--- src/rtl/integrator_comb_decimator.sv ---
// Single-stage CIC back end: decimates the integrator sum by DECIM_R, applies an
// COMB_M-delay comb and buffers results in a 2-entry valid/ready output stage.
// Define COMB_OVERRUN_FLAG_EN to add the sticky 'overrun' drop flag port.
module integrator_comb_decimator #(
  parameter int DECIM_R = 4,
  parameter int COMB_M  = 1,
  parameter int DATA_W  = 10
) (
  input  logic              system1000,
  input  logic              system1000_rstn,
  input  logic [DATA_W-1:0] in_data,
  input  logic              in_valid,
  output logic [DATA_W-1:0] out_data,
  output logic              out_valid,
  input  logic              out_ready
`ifdef COMB_OVERRUN_FLAG_EN
  ,
  output logic              overrun
`endif
);

  localparam int               CNT_W    = $clog2(DECIM_R);
  localparam logic [CNT_W-1:0] CNT_LAST = CNT_W'(DECIM_R - 1);

  logic [CNT_W-1:0]  cnt;
  logic [DATA_W-1:0] dly [COMB_M];
  logic              dec_fire;
  logic              pop;
  logic [DATA_W-1:0] diff;

  logic              head_v, tail_v;
  logic [DATA_W-1:0] head_q, tail_q;
  logic              head_v_d, tail_v_d;
  logic [DATA_W-1:0] head_d, tail_d;

  assign dec_fire = in_valid && (cnt == CNT_LAST);
  assign pop      = head_v && out_ready;
  // Modular subtraction undoes the integrator's own wrap-around.
  assign diff     = in_data - dly[COMB_M-1];

  assign out_valid = head_v;
  assign out_data  = head_q;

  // NOTE: state uses non-blocking assignments so every register samples
  // pre-edge values regardless of statement order.
  always_ff @(posedge system1000 or negedge system1000_rstn) begin
    if (!system1000_rstn) begin
      cnt <= '0;
    end else if (in_valid) begin
      cnt <= (cnt == CNT_LAST) ? '0 : cnt + 1'b1;
    end
  end

  // NOTE: the delay line is reset like any other register: the first comb
  // output after reset must see zero history, not whatever was left behind.
  always_ff @(posedge system1000 or negedge system1000_rstn) begin
    if (!system1000_rstn) begin
      for (int i = 0; i < COMB_M; i++) dly[i] <= '0;
    end else if (dec_fire) begin
      dly[0] <= in_data;
      for (int i = 1; i < COMB_M; i++) dly[i] <= dly[i-1];
    end
  end

  // Head register drives the outputs and keeps the last popped value when
  // the buffer drains; the tail only ever feeds the head.
  // NOTE: every variable gets a default first so no path infers a latch.
  always_comb begin
    head_v_d = head_v;
    tail_v_d = tail_v;
    head_d   = head_q;
    tail_d   = tail_q;
    if (!head_v) begin
      if (dec_fire) begin
        head_d   = diff;
        head_v_d = 1'b1;
      end
    end else if (!tail_v) begin
      if (pop && dec_fire) begin
        head_d = diff;
      end else if (pop) begin
        head_v_d = 1'b0;
      end else if (dec_fire) begin
        tail_d   = diff;
        tail_v_d = 1'b1;
      end
    end else if (pop) begin
      head_d   = tail_q;
      tail_v_d = dec_fire;
      if (dec_fire) tail_d = diff;
    end
  end

  always_ff @(posedge system1000 or negedge system1000_rstn) begin
    if (!system1000_rstn) begin
      head_v <= 1'b0;
      tail_v <= 1'b0;
      head_q <= '0;
      tail_q <= '0;
    end else begin
      head_v <= head_v_d;
      tail_v <= tail_v_d;
      head_q <= head_d;
      tail_q <= tail_d;
    end
  end

`ifdef COMB_OVERRUN_FLAG_EN
  logic drop;

  // Full with no pop: the new diff is lost, though comb history still advances.
  assign drop = head_v && tail_v && !pop && dec_fire;

  always_ff @(posedge system1000 or negedge system1000_rstn) begin
    if (!system1000_rstn) begin
      overrun <= 1'b0;
    end else if (drop) begin
      overrun <= 1'b1;
    end
  end
`endif

endmodule

--- config.mk ---
export PLATFORM = ihp-sg13g2
export DESIGN_NAME = integrator_comb_decimator
export DESIGN_NICKNAME = d
export VERILOG_FILES = /design/src/rtl/integrator_comb_decimator.sv
export SDC_FILE = /design/constraint.sdc
export NUM_CORES = 1
export LEC_CHECK = 0
export BUFFER_PORTS_ARGS = -buffer_cell sg13g2_buf_1
export CORE_MARGIN = 20
export CORE_UTILIZATION = 61
export DETAILED_ROUTE_END_ITERATION = 6
export GPL_TIMING_DRIVEN = 0
export PLACE_DENSITY = 0.84
export SYNTH_ARGS = -nofsm -noshare
export SYNTH_HDL_FRONTEND = slang
export SYNTH_SLANG_ARGS = --single-unit
--- constraint.sdc ---
create_clock -name system1000 -period 1.9 [get_ports system1000]
set_input_delay 0.38 -clock system1000 [delete_from_list [all_inputs] [get_ports system1000]]
set_output_delay 0.38 -clock system1000 [all_outputs]
set_load 0.02 [all_outputs]
# --- Word level (Yosys, flattened, before mapping) ---
# Cells that the tools add are included.
classes:
  n_mux: 20
  add_sub_neg: 2
  reduce_logical: 6
  n_eq_ne: 6
op_table:
  columns: ["cell", "count"]
  rows:
  - ["$mux 10", 10]
  - ["$sub 10x10->10", 1]
  - ["$mux 1", 9]
  - ["$ne 2x2->1 const B", 2]
  - ["$reduce_and 4->1", 1]
  - ["$logic_and 1x1->1", 3]
  - ["$ne 3x1->1 const B", 1]
  - ["$ne 3x3->1 const B", 1]
  - ["$reduce_and 3->1", 1]
  - ["$add 2x1->2 const B", 1]
  - ["$eq 2x2->1 const B", 1]
  - ["$mux 2", 1]
  - ["$ne 2x1->1 const B", 1]
  - ["$reduce_bool 2->1", 1]
totals:
  output_inout_bits: 11
  in_bits: 14
  ff_bits: 34
  word_cells: 40

# --- Logic depth before layout (Yosys ltp) ---
# Gate-level depths: netlist of run 1.
logic_depth:
  ltp_word: 6
  ltp_mapped: 7
  ltp_nobuf: 6

# --- Worst setup path before layout of run 1 ---
# No wires, ideal clock.
synth_path:
  path_kind: "in2reg"
  from: "in in_data[0]"
  to: "reg head_q[8] (netlist: out_data[8])"
  arrival_ns: 1.236
  path_stages: 7
  setup_time_ns: 0.117
  path_buffers: 1
  required_time_ns: 1.783
  path_slack_ns: 0.547
  path_cell_list: "nor2b_2 a221oi_1 a221oi_1 buf_4 a21oi_2 a221oi_1 a21o_1"
synth_between:
  elab_chain_len: 4
  word_cells_on_any_way: 5
  cone_classes: "1 x add/sub; 4 x mux"
synth_lines:
  columns: ["element", "line_no", "rtl"]
  rows:
  - ["start: declaration", "11", "input logic [DATA_W-1:0] in_data,"]
  - ["$sub 10x10->10 *", "39", "assign diff = in_data - dly[COMB_M-1];"]
  - ["$mux 10", "79", "if (pop && dec_fire) begin"]
  - ["$mux 10", "78", "end else if (!tail_v) begin"]
  - ["$mux 10 *", "73", "if (!head_v) begin"]
  - ["end signal: assignment", "98", "head_q <= '0;"]
  - ["end signal: assignment", "103", "head_q <= head_d;"]
  - ["end: declaration", "32", "logic [DATA_W-1:0] head_q, tail_q;"]
# Every way passes the cells marked *; elsewhere a longest branch is shown, timed or not. The select of a mux whose other input is x is not followed.
# A chain may end at the register's enable or synchronous reset.

# --- Final worst setup path of run 1 ---
layout_path:
  from: "reg dly[0] (netlist name)"
  to: "reg head_q[8] (netlist: out_data[8])"
layout_between:
  elab_chain_len: 4
  word_cells_on_any_way: 5
  cone_classes: "1 x add/sub; 4 x mux"
layout_lines:
  columns: ["element", "line_no", "rtl"]
  rows:
  - ["start: declaration", "26", "logic [DATA_W-1:0] dly [COMB_M];"]
  - ["$sub 10x10->10 *", "39", null]
  - ["$mux 10", "79", null]
  - ["$mux 10", "78", null]
  - ["$mux 10 *", "73", null]
# Marked as above.

==> impl_metrics.env, run 1 <==
export IMPL_clk_latency_ns=0.23
export IMPL_fin_skew_ns=0.0107
export IMPL_grt_max_degree=9
export IMPL_ant_nets=0
export IMPL_wire_per_inst_um=23.2
export IMPL_syn_num_nets=265
export IMPL_clk_pin_slew_ns=0.04
export IMPL_vias=1925
export IMPL_critical_path_required_ns=2.00
export IMPL_viasPerCell=6.31
export IMPL_pin_count=25
export IMPL_dieArea_sq_mm=0.0140
export IMPL_max_freq_mhz=572
export IMPL_cts_buffers=9
export IMPL_drive_gt1_share_pct=4.26
export IMPL_p_per_area_mw_per_mm2=737
export IMPL_cts_sinks=34
export IMPL_gr_total_overflow=0
export IMPL_outcome="completed"
export IMPL_grt_antenna_before_repair=0
export IMPL_drv_fanout=0
export IMPL_cp_end_kind="flip-flop"
export IMPL_yosysSeqAreaShare_pct=44.4
export IMPL_die_y_um=118
export IMPL_synth_main_ff_cell="dfrbpq_1"
export IMPL_cts_setup_buffers=0
export IMPL_place_gp_congestion=0.473
export IMPL_syn_cell_area_sq_mm=0.00375
export IMPL_vdd_drop_max_v=0.00674
export IMPL_diodes=0
export IMPL_yosysUniqueCellTypes=27
export IMPL_drv_cap=0
export IMPL_hold_viol_final=0
export IMPL_rsz0062_at_grt="no"
export IMPL_cts_resized=0
export IMPL_critPathMaxFanout=8
export IMPL_maxSlewHeadroom_pct=88.0
export IMPL_layout_min_cycle_time_ns=1.75
export IMPL_die_w_um=118
export IMPL_design_core_area_sq_mm=0.00591
export IMPL_grt_pass1_vias=1923
export IMPL_setup_viol=0
export IMPL_synthTopCellsByArea="dfrbpq_1 44%, o21ai_1 7.5%, nand2_1 5.0%, nand3_1 4.4%, a21oi_1 3.9%"
export IMPL_synth_top_area_cell="dfrbpq_1"
export IMPL_syn2layout_area_growth_pct=11.9
export IMPL_routed_wl_mm=7.07
export IMPL_grt_usage_pct=7.22
export IMPL_p_leak_nw=129
export IMPL_rows=20
export IMPL_hpwlAfterDp_mm=5.41
export IMPL_metal4_length_um=219
export IMPL_worst_pin_slew_ns=0.300
export IMPL_cts_tree="built"
export IMPL_worstPathArrival_ns=1.85
export IMPL_wl_metal2_mm=3.65
export IMPL_floorplan_initialDensity_pct=63.5
export IMPL_min_path_type="flip-flop to flip-flop"
export IMPL_wl_metal3_mm=3.20
export IMPL_fin_crit_sh_pct=91.9
export IMPL_yosysTopAreaCellShare_pct=44.4
export IMPL_dr_pass1_iters=4
export IMPL_postCtsHoldBufs=0
export IMPL_clockRootBuffer="buf_4"
export IMPL_dp_cells=290
export IMPL_grt_pass1_wl_mm=11.2
export IMPL_avgSynthCellArea_sq_um=15.0
export IMPL_crit_type="flip-flop to flip-flop"
export IMPL_yosys_top_cells_count="34 x dfrbpq_1, 31 x o21ai_1, 26 x nand2_1"
export IMPL_synth_cells=251
export IMPL_rrSetupSlack_ns=0.15
export IMPL_port_buffers=24
export IMPL_drc=0
export IMPL_final_cells=305
export IMPL_final_core_util_pct=71.0
export IMPL_synth_most_common_cell="dfrbpq_1"
export IMPL_drt_iter0_drc=175
export IMPL_nNetsFinal=315
export IMPL_worstSetupStartpointType="flip-flop"
export IMPL_slew_violations=0
export IMPL_clock_path_buffers=2
export IMPL_ys_warn_count=1
export IMPL_taps=0
export IMPL_cts_htree_levels=3
export IMPL_synth_seq_cells=34
[cell families after synthesis]
logic type                share of synthesized area, %
xor gates and xnor gates                          5.80
DFF                                               44.4
AOI/OAI and AO/OA                                 17.7
muxes                                             3.87
and+or+nand+nor                                   23.5
buffers and inverters                             4.69
[layout by cell type (no fill, tap or decap)]
master    netlist  final
and3_1          2      2
nor4_1          1      1
or2_1           2      2
nor2b_2         1      1
nand4_1         3      3
nand2_1        26     26
and2_1          6      6
a221oi_1        7      7
a21o_1          8      8
o21ai_1        31     31
or3_1           2      2
xor2_1          5      5
nor2b_1         8      8
xnor2_1        10     10
dfrbpq_1       34     34
nor3_2          1      1
buf_4           1     10
mux2_1          8      8
nor3_1          7      7
inv_1          15     21
a21oi_1        16     16
buf_1          11     50
nand3_1        18     18
nand2b_1       10     10
a22oi_1         2      2
a21oi_2         1      1
nor2_1         15     15
[per-layer routing]
layer	part of all wire (%)	GRT usage (%)
Metal3	45	11.3
Metal4	3.1	0
Metal5	0.042	0
Metal2	52	18.5
[final timing paths]
path,cells after the start,endpoint,startpoint
worst max-delay path,8,out_data[8],dly[0]
worst max register to register,8,out_data[8],dly[0]
min in group asynchronous,2,out_valid,system1000_rstn
worst min register to register,2,out_data[0],out_data[0]
max in group asynchronous,3,out_data[5],system1000_rstn
worst min-delay path,2,out_data[0],out_data[0]
[state kept, by name (all words and copies together), names as in the netlist]
register   cells
cnt            2
dly           10
out_data      10
out_valid      1
tail_q        10
tail_v         1
[report_power, final]
part           switching, mW  internal (mW)
registers              0.166           1.43
clock network          0.182          0.183
logic                  0.670          0.464
[critical path, stage by stage, from the launching register on]
cell and delay, ns:
dfrbpq_1 0.22, nor2b_2 0.16, a221oi_1 0.10, a221oi_1 0.27
buf_4 0.17, buf_1 0.17, a21oi_2 0.09, a221oi_1 0.27
a21o_1 0.17
[final cells by class]
type | instances | area, sq um
Buffer | 12 | 94.3
Inverter | 15 | 81.6
Fill cell | 282 | 1710
Clock buffer | 9 | 131
Multi-Input combinational cell | 190 | 1910
Clock inverter | 6 | 32.7
Timing Repair Buffer | 39 | 283
Sequential cell | 34 | 1670
[stage by stage]
step | hold slack (ns) | instance area, sq um | power (mW) | setup TNS (ns) | worst slack [ns]
finish | 0.279 | 4200 | 3.10 | 0 | 0.153
floorplan | 0.262 | 3750 | 2.39 | 0 | 0.547
global route | 0.299 | 4200 | 3.28 | 0 | 0.0636
global placement | 0.270 | 3930 | 2.65 | 0 | 0.201
CTS | 0.284 | 4200 | 3.10 | 0 | 0.168
detailed placement | 0.274 | 4040 | 2.73 | -0.0443 | -0.0291
Power figures use the tool's default switching activity.
==> inputs of run 2 (changes only) <==
--- a/config.mk
+++ b/config.mk
@@ -9,7 +9,6 @@
 export CORE_MARGIN = 20
 export CORE_UTILIZATION = 61
 export DETAILED_ROUTE_END_ITERATION = 6
-export GPL_TIMING_DRIVEN = 0
 export PLACE_DENSITY = 0.84
 export SYNTH_ARGS = -nofsm -noshare
 export SYNTH_HDL_FRONTEND = slang
==> run 2 against run 1 <==
Utilization shrank 0.98 points. Largest cell class unchanged. Cell count down 2.3%. Largest power group unchanged. Register-to-register slack improved by 0.22 ns. Clock skew decreased by 0.0055 ns. Die area is the same. Design area fell by 1.4%. Clock power shrank 3%.
==> impl_metrics.env, run 2 (synthesis results as in run 1) <==
export IMPL_max_freq_mhz=654
export IMPL_grt_pass1_wl_mm=10.2
export IMPL_vdd_drop_max_v=0.00590
export IMPL_hpwlAfterDp_mm=4.86
export IMPL_dieArea_sq_mm=0.0140
export IMPL_wire_per_inst_um=20.8
export IMPL_rsz0062_at_grt="no"
export IMPL_nNetsFinal=308
export IMPL_fin_skew_ns=0.00515
export IMPL_port_buffers=24
export IMPL_ff2ff_path_depth=7
export IMPL_layout_min_cycle_time_ns=1.53
export IMPL_gr_total_overflow=0
export IMPL_design_core_area_sq_mm=0.00591
export IMPL_grt_max_degree=9
export IMPL_crit_type="flip-flop to flip-flop"
export IMPL_taps=0
export IMPL_drv_cap=0
export IMPL_clk_pin_slew_ns=0.04
export IMPL_grt_antenna_before_repair=0
export IMPL_clock_path_buffers=2
export IMPL_rows=20
export IMPL_cp_end_kind="flip-flop"
export IMPL_pin_count=25
export IMPL_diodes=0
export IMPL_ant_nets=0
export IMPL_cts_tree="built"
export IMPL_grt_pass1_vias=1875
export IMPL_hold_viol_final=0
export IMPL_worstSetupStartpointType="flip-flop"
export IMPL_worstPathArrival_ns=1.64
export IMPL_drive_gt1_share_pct=4.03
export IMPL_cts_buffers=9
export IMPL_drc=0
export IMPL_p_per_area_mw_per_mm2=732
export IMPL_setup_viol=0
export IMPL_critPathMaxFanout=8
export IMPL_setup_tns_final_ns=0
export IMPL_die_w_um=118
export IMPL_floorplan_initialDensity_pct=63.5
export IMPL_drv_fanout=0
export IMPL_clockRootBuffer="buf_4"
export IMPL_worstHoldPathCells=2
export IMPL_postCtsHoldBufs=0
export IMPL_mostFrequentLayoutCells="44 x buf_1, 34 x dfrbpq_1, 31 x o21ai_1"
export IMPL_cts_htree_levels=3
export IMPL_min_path_type="flip-flop to flip-flop"
export IMPL_drt_iter0_drc=78
export IMPL_hold_ws_ns=0.282
export IMPL_dr_pass1_iters=4
export IMPL_cts_sinks=34
export IMPL_maxSlewHeadroom_pct=82.7
export IMPL_clk_latency_ns=0.23
export IMPL_worst_pin_slew_ns=0.435
export IMPL_viasPerCell=6.10
export IMPL_syn2layout_area_growth_pct=10.3
export IMPL_routed_wl_mm=6.19
export IMPL_p_leak_nw=126
export IMPL_critical_path_required_ns=2.01
export IMPL_slew_violations=0
export IMPL_fin_crit_sh_pct=80.5
export IMPL_cts_setup_buffers=0
export IMPL_die_y_um=118
export IMPL_grt_usage_pct=6.53
export IMPL_layout_commonest_cell="buf_1"
export IMPL_cts_resized=0
export IMPL_place_gp_congestion=0.473
export IMPL_vias=1817
export IMPL_outcome="completed"
run 2: worst max-delay path, cell delays in order (launching register included):
cell and delay, ns:
dfrbpq_1 0.22, nor2b_2 0.15, a221oi_1 0.09, a221oi_1 0.26
buf_1 0.21, o21ai_1 0.13, a221oi_1 0.21, mux2_1 0.15
run 2: through the flow:
| step | cell area (sq um) | util, % | cells | power [mW] | setup slack (ns) |
|---|---|---|---|---|---|
| global placement | 3980 | 67.3 | 283 | 2.65 | 0.244 |
| finish | 4140 | 70.0 | 298 | 3.03 | 0.371 |
| floorplan | 3750 | - | 251 | 2.39 | 0.547 |
| global route | 4140 | 70.0 | 298 | 3.23 | 0.235 |
| CTS | 4140 | 70.0 | 298 | 3.04 | 0.367 |
| detailed placement | 3980 | 67.3 | 283 | 2.68 | 0.177 |
run 2: final cells by class:
cell class,count,area [sq um]
Fill cell,309,1770
Clock buffer,9,131
Timing Repair Buffer,44,319
Multi-Input combinational cell,190,1910
Clock inverter,6,32.7
Inverter,15,81.6
Sequential cell,34,1670
run 2: layer usage:
layer | part of all wire (%) | vias up | routed length, um | global-route usage [%]
Metal1 | - | 981 | - | -
Metal2 | 52 | 814 | 3210 | 16.3
Metal3 | 46 | 22 | 2860 | 10.5
Metal4 | 2.1 | 0 | 130 | 0.137
Metal5 | 0 | - | 0 | 0
run 2: worst paths after layout:
check                                start     endpoint  slack, ns
max                                 dly[0]    tail_q[8]       0.37
min                            out_data[0]  out_data[0]       0.28
max reg2reg                         dly[0]    tail_q[8]       0.37
min reg2reg                    out_data[0]  out_data[0]       0.28
max in group asynchronous  system1000_rstn  out_data[4]       1.01
min in group asynchronous  system1000_rstn    out_valid       0.42
run 2: report_power, final:
part / switching (mW) / internal, mW
clock: 0.171 / 0.183
combinational: 0.639 / 0.447
sequential: 0.159 / 1.43
==> inputs of run 3 (changes only) <==
--- a/config.mk
+++ b/config.mk
@@ -7,9 +7,9 @@
 export LEC_CHECK = 0
 export BUFFER_PORTS_ARGS = -buffer_cell sg13g2_buf_1
 export CORE_MARGIN = 20
-export CORE_UTILIZATION = 61
+export CORE_UTILIZATION = 53
 export DETAILED_ROUTE_END_ITERATION = 6
-export PLACE_DENSITY = 0.84
+export PLACE_DENSITY = 0.78
 export SYNTH_ARGS = -nofsm -noshare
 export SYNTH_HDL_FRONTEND = slang
 export SYNTH_SLANG_ARGS = --single-unit
==> constraint.sdc (replaced) <==
create_clock -name system1000 -period 1.32 [get_ports system1000]
set_input_delay 0.264 -clock system1000 [delete_from_list [all_inputs] [get_ports system1000]]
set_output_delay 0.264 -clock system1000 [all_outputs]
set_load 0.02 [all_outputs]
==> run 3 against run 2 <==
The flow now finishes with violations (setup timing). Critical path depth increased by 2. Die area up 9.9%. Fmax is 12% higher. Sequential power grew 43%. Design area is 6.8% higher. Sequential share of layout area is 2.5 points lower. First-iteration DRC count rose by 40%. Wire length rose by 12%. Count of clock-buffer cells in the layout stayed put. Critical path type unchanged. Critical endpoint is now out_data[6].
==> impl_metrics.env, run 3 (synthesis results as in run 1) <==
export IMPL_outcome="finished with violations"
export IMPL_violations="setup timing"
export IMPL_drc=0
export IMPL_viasPerCell=5.90
export IMPL_cp_end_kind="flip-flop"
export IMPL_nNetsFinal=341
export IMPL_die_y_um=124
export IMPL_dp_slack_ns=-0.192
export IMPL_clkPwrFrac_pct=11.3
export IMPL_dieArea_sq_mm=0.0154
export IMPL_design_core_area_sq_mm=0.00667
export IMPL_drv_cap=0
export IMPL_grt_pass1_wl_mm=11.2
export IMPL_min_path_type="primary input to flip-flop"
export IMPL_maxSlewHeadroom_pct=89.4
export IMPL_worst_slack_ns=-0.0492
export IMPL_critical_path_required_ns=1.41
export IMPL_postCtsHoldBufs=0
export IMPL_setup_tns_final_ns=-0.239
export IMPL_cts_buffers=9
export IMPL_worstSetupStartpointType="flip-flop"
export IMPL_grt_usage_pct=6.38
export IMPL_grt_max_degree=9
export IMPL_critPathMaxFanout=4
export IMPL_p_leak_nw=160
export IMPL_rr_startpoint="dly[0]"
export IMPL_p_per_area_mw_per_mm2=1030
export IMPL_drt_iter0_drc=109
export IMPL_fin_crit_sh_pct=104
export IMPL_p_sw_mw=1.46
export IMPL_diodes=0
export IMPL_mostFrequentLayoutCells="69 x buf_1, 33 x dfrbpq_1, 31 x o21ai_1"
export IMPL_setup_viol=9
export IMPL_clk_pin_slew_ns=0.04
export IMPL_nFillCells=352
export IMPL_hold_ws_ns=0.215
export IMPL_drive_gt1_share_pct=6.34
export IMPL_ff2ff_path_depth=9
export IMPL_rows=21
export IMPL_layout_commonest_cell="buf_1"
export IMPL_hpwlAfterDp_mm=5.29
export IMPL_cts_sinks=34
export IMPL_worstHoldEndpoint="cnt[0]"
export IMPL_hold_viol_final=0
export IMPL_power_frac_comb_pct=38.6
export IMPL_clockRootBuffer="buf_4"
export IMPL_pin_count=25
export IMPL_wire_per_inst_um=20.9
export IMPL_vias=1954
export IMPL_gr_total_overflow=0
export IMPL_grt_pass1_vias=2025
export IMPL_final_cells=331
export IMPL_fin_skew_ns=0.00746
export IMPL_worstHoldPathCells=2
export IMPL_switching_share_pct=32.0
export IMPL_clk_latency_ns=0.23
export IMPL_p_int_mw=3.09
export IMPL_place_gp_congestion=0.476
export IMPL_slew_violations=0
export IMPL_crit_type="flip-flop to flip-flop"
export IMPL_layout_min_cycle_time_ns=1.37
export IMPL_rrSetupSlack_ns=-0.05
export IMPL_worst_pin_slew_ns=0.267
export IMPL_worstPathArrival_ns=1.46
export IMPL_rsz0062_at_grt="yes"
export IMPL_cts_htree_levels=3
export IMPL_dp_cells=308
export IMPL_routed_wl_mm=6.92
export IMPL_clock_path_buffers=2
export IMPL_max_freq_mhz=730
export IMPL_ant_nets=0
export IMPL_seq_power_share_pct=50.1
export IMPL_grt_antenna_before_repair=0
export IMPL_dr_pass1_iters=4
export IMPL_cts_tree="built"
export IMPL_port_buffers=24
export IMPL_p_total_mw=4.55
export IMPL_drv_fanout=0
export IMPL_floorplan_initialDensity_pct=56.3
export IMPL_taps=0
export IMPL_vdd_drop_max_v=0.00642
export IMPL_syn2layout_area_growth_pct=17.8
export IMPL_die_w_um=124
export IMPL_hp_start="in_valid"
export IMPL_r2r_end="out_data[6]"
## run 3: cell types whose count changed in the layout (fill, tap and decap cells not counted), sizes merged
cell / previous run / this run
buf: 53 / 86
## run 3: layer usage
metal   vias up  GRT usage [%]  wire length (um)
Metal1     1054              -                 -
Metal2      858           15.4              3560
Metal3       42           10.7              3110
Metal4        0              0               251
Metal5        -              0                 0
## run 3: final cells by class
cell class	count	area, sq um	share of cell area, %
Sequential cell	34	1670	37.7
Clock inverter	6	32.7	0.738
Timing Repair Buffer	77	599	13.5
Inverter	15	81.6	1.85
Multi-Input combinational cell	190	1910	43.2
Clock buffer	9	131	2.95
## run 3: power groups by stage
| stage | clock, mW | sequential, mW | combinational (mW) |
|---|---|---|---|
| after floorplan | 0 | 2.34 | 1.10 |
| after global placement | 0 | 2.28 | 1.62 |
| after detailed placement | 0 | 2.29 | 1.66 |
| after CTS | 0.533 | 2.28 | 1.68 |
| after global routing | 0.579 | 2.32 | 1.94 |
| final | 0.516 | 2.28 | 1.76 |
## run 3: worst max path at each step
stage	startpoint	endpoint	slack, ns	depth (start not counted)
2_1_floorplan	in_data[0]	out_data[8]	0.08	7
3_3_place_gp	in_data[0]	out_data[9]	-0.15	8
3_5_place_dp	in_data[0]	out_data[9]	-0.19	8
4_1_cts	dly[0]	out_data[6]	-0.0003	8
5_1_grt	dly[0]	out_data[9]	-0.15	8
6_report	dly[0]	out_data[6]	-0.05	9
## run 3: what timing repair did
| action | in CTS | in global routing |
|---|---|---|
| pin swaps | 3 | 14 |
| setup buffers | 2 | 7 |
| endpoints found under the setup margin | 9 | 11 |
| resized for setup | 2 | 3 |
## run 3: critical path: stages (launching register included)
cell      delay (ns)
dfrbpq_2        0.19
nor2b_2         0.09
a221oi_1        0.14
a221oi_1        0.12
buf_2           0.11
buf_4           0.08
buf_8           0.07
a221oi_1        0.18
or3_1           0.15
nand4_1         0.09
## run 3: metrics by stage
step / area, sq um / util, %
4_1_cts: 4360 / 65.3
6_report: 4420 / 66.3
2_1_floorplan: 3750 / -
3_5_place_dp: 4170 / 62.6
5_1_grt: 4420 / 66.3
3_3_place_gp: 4170 / 62.6
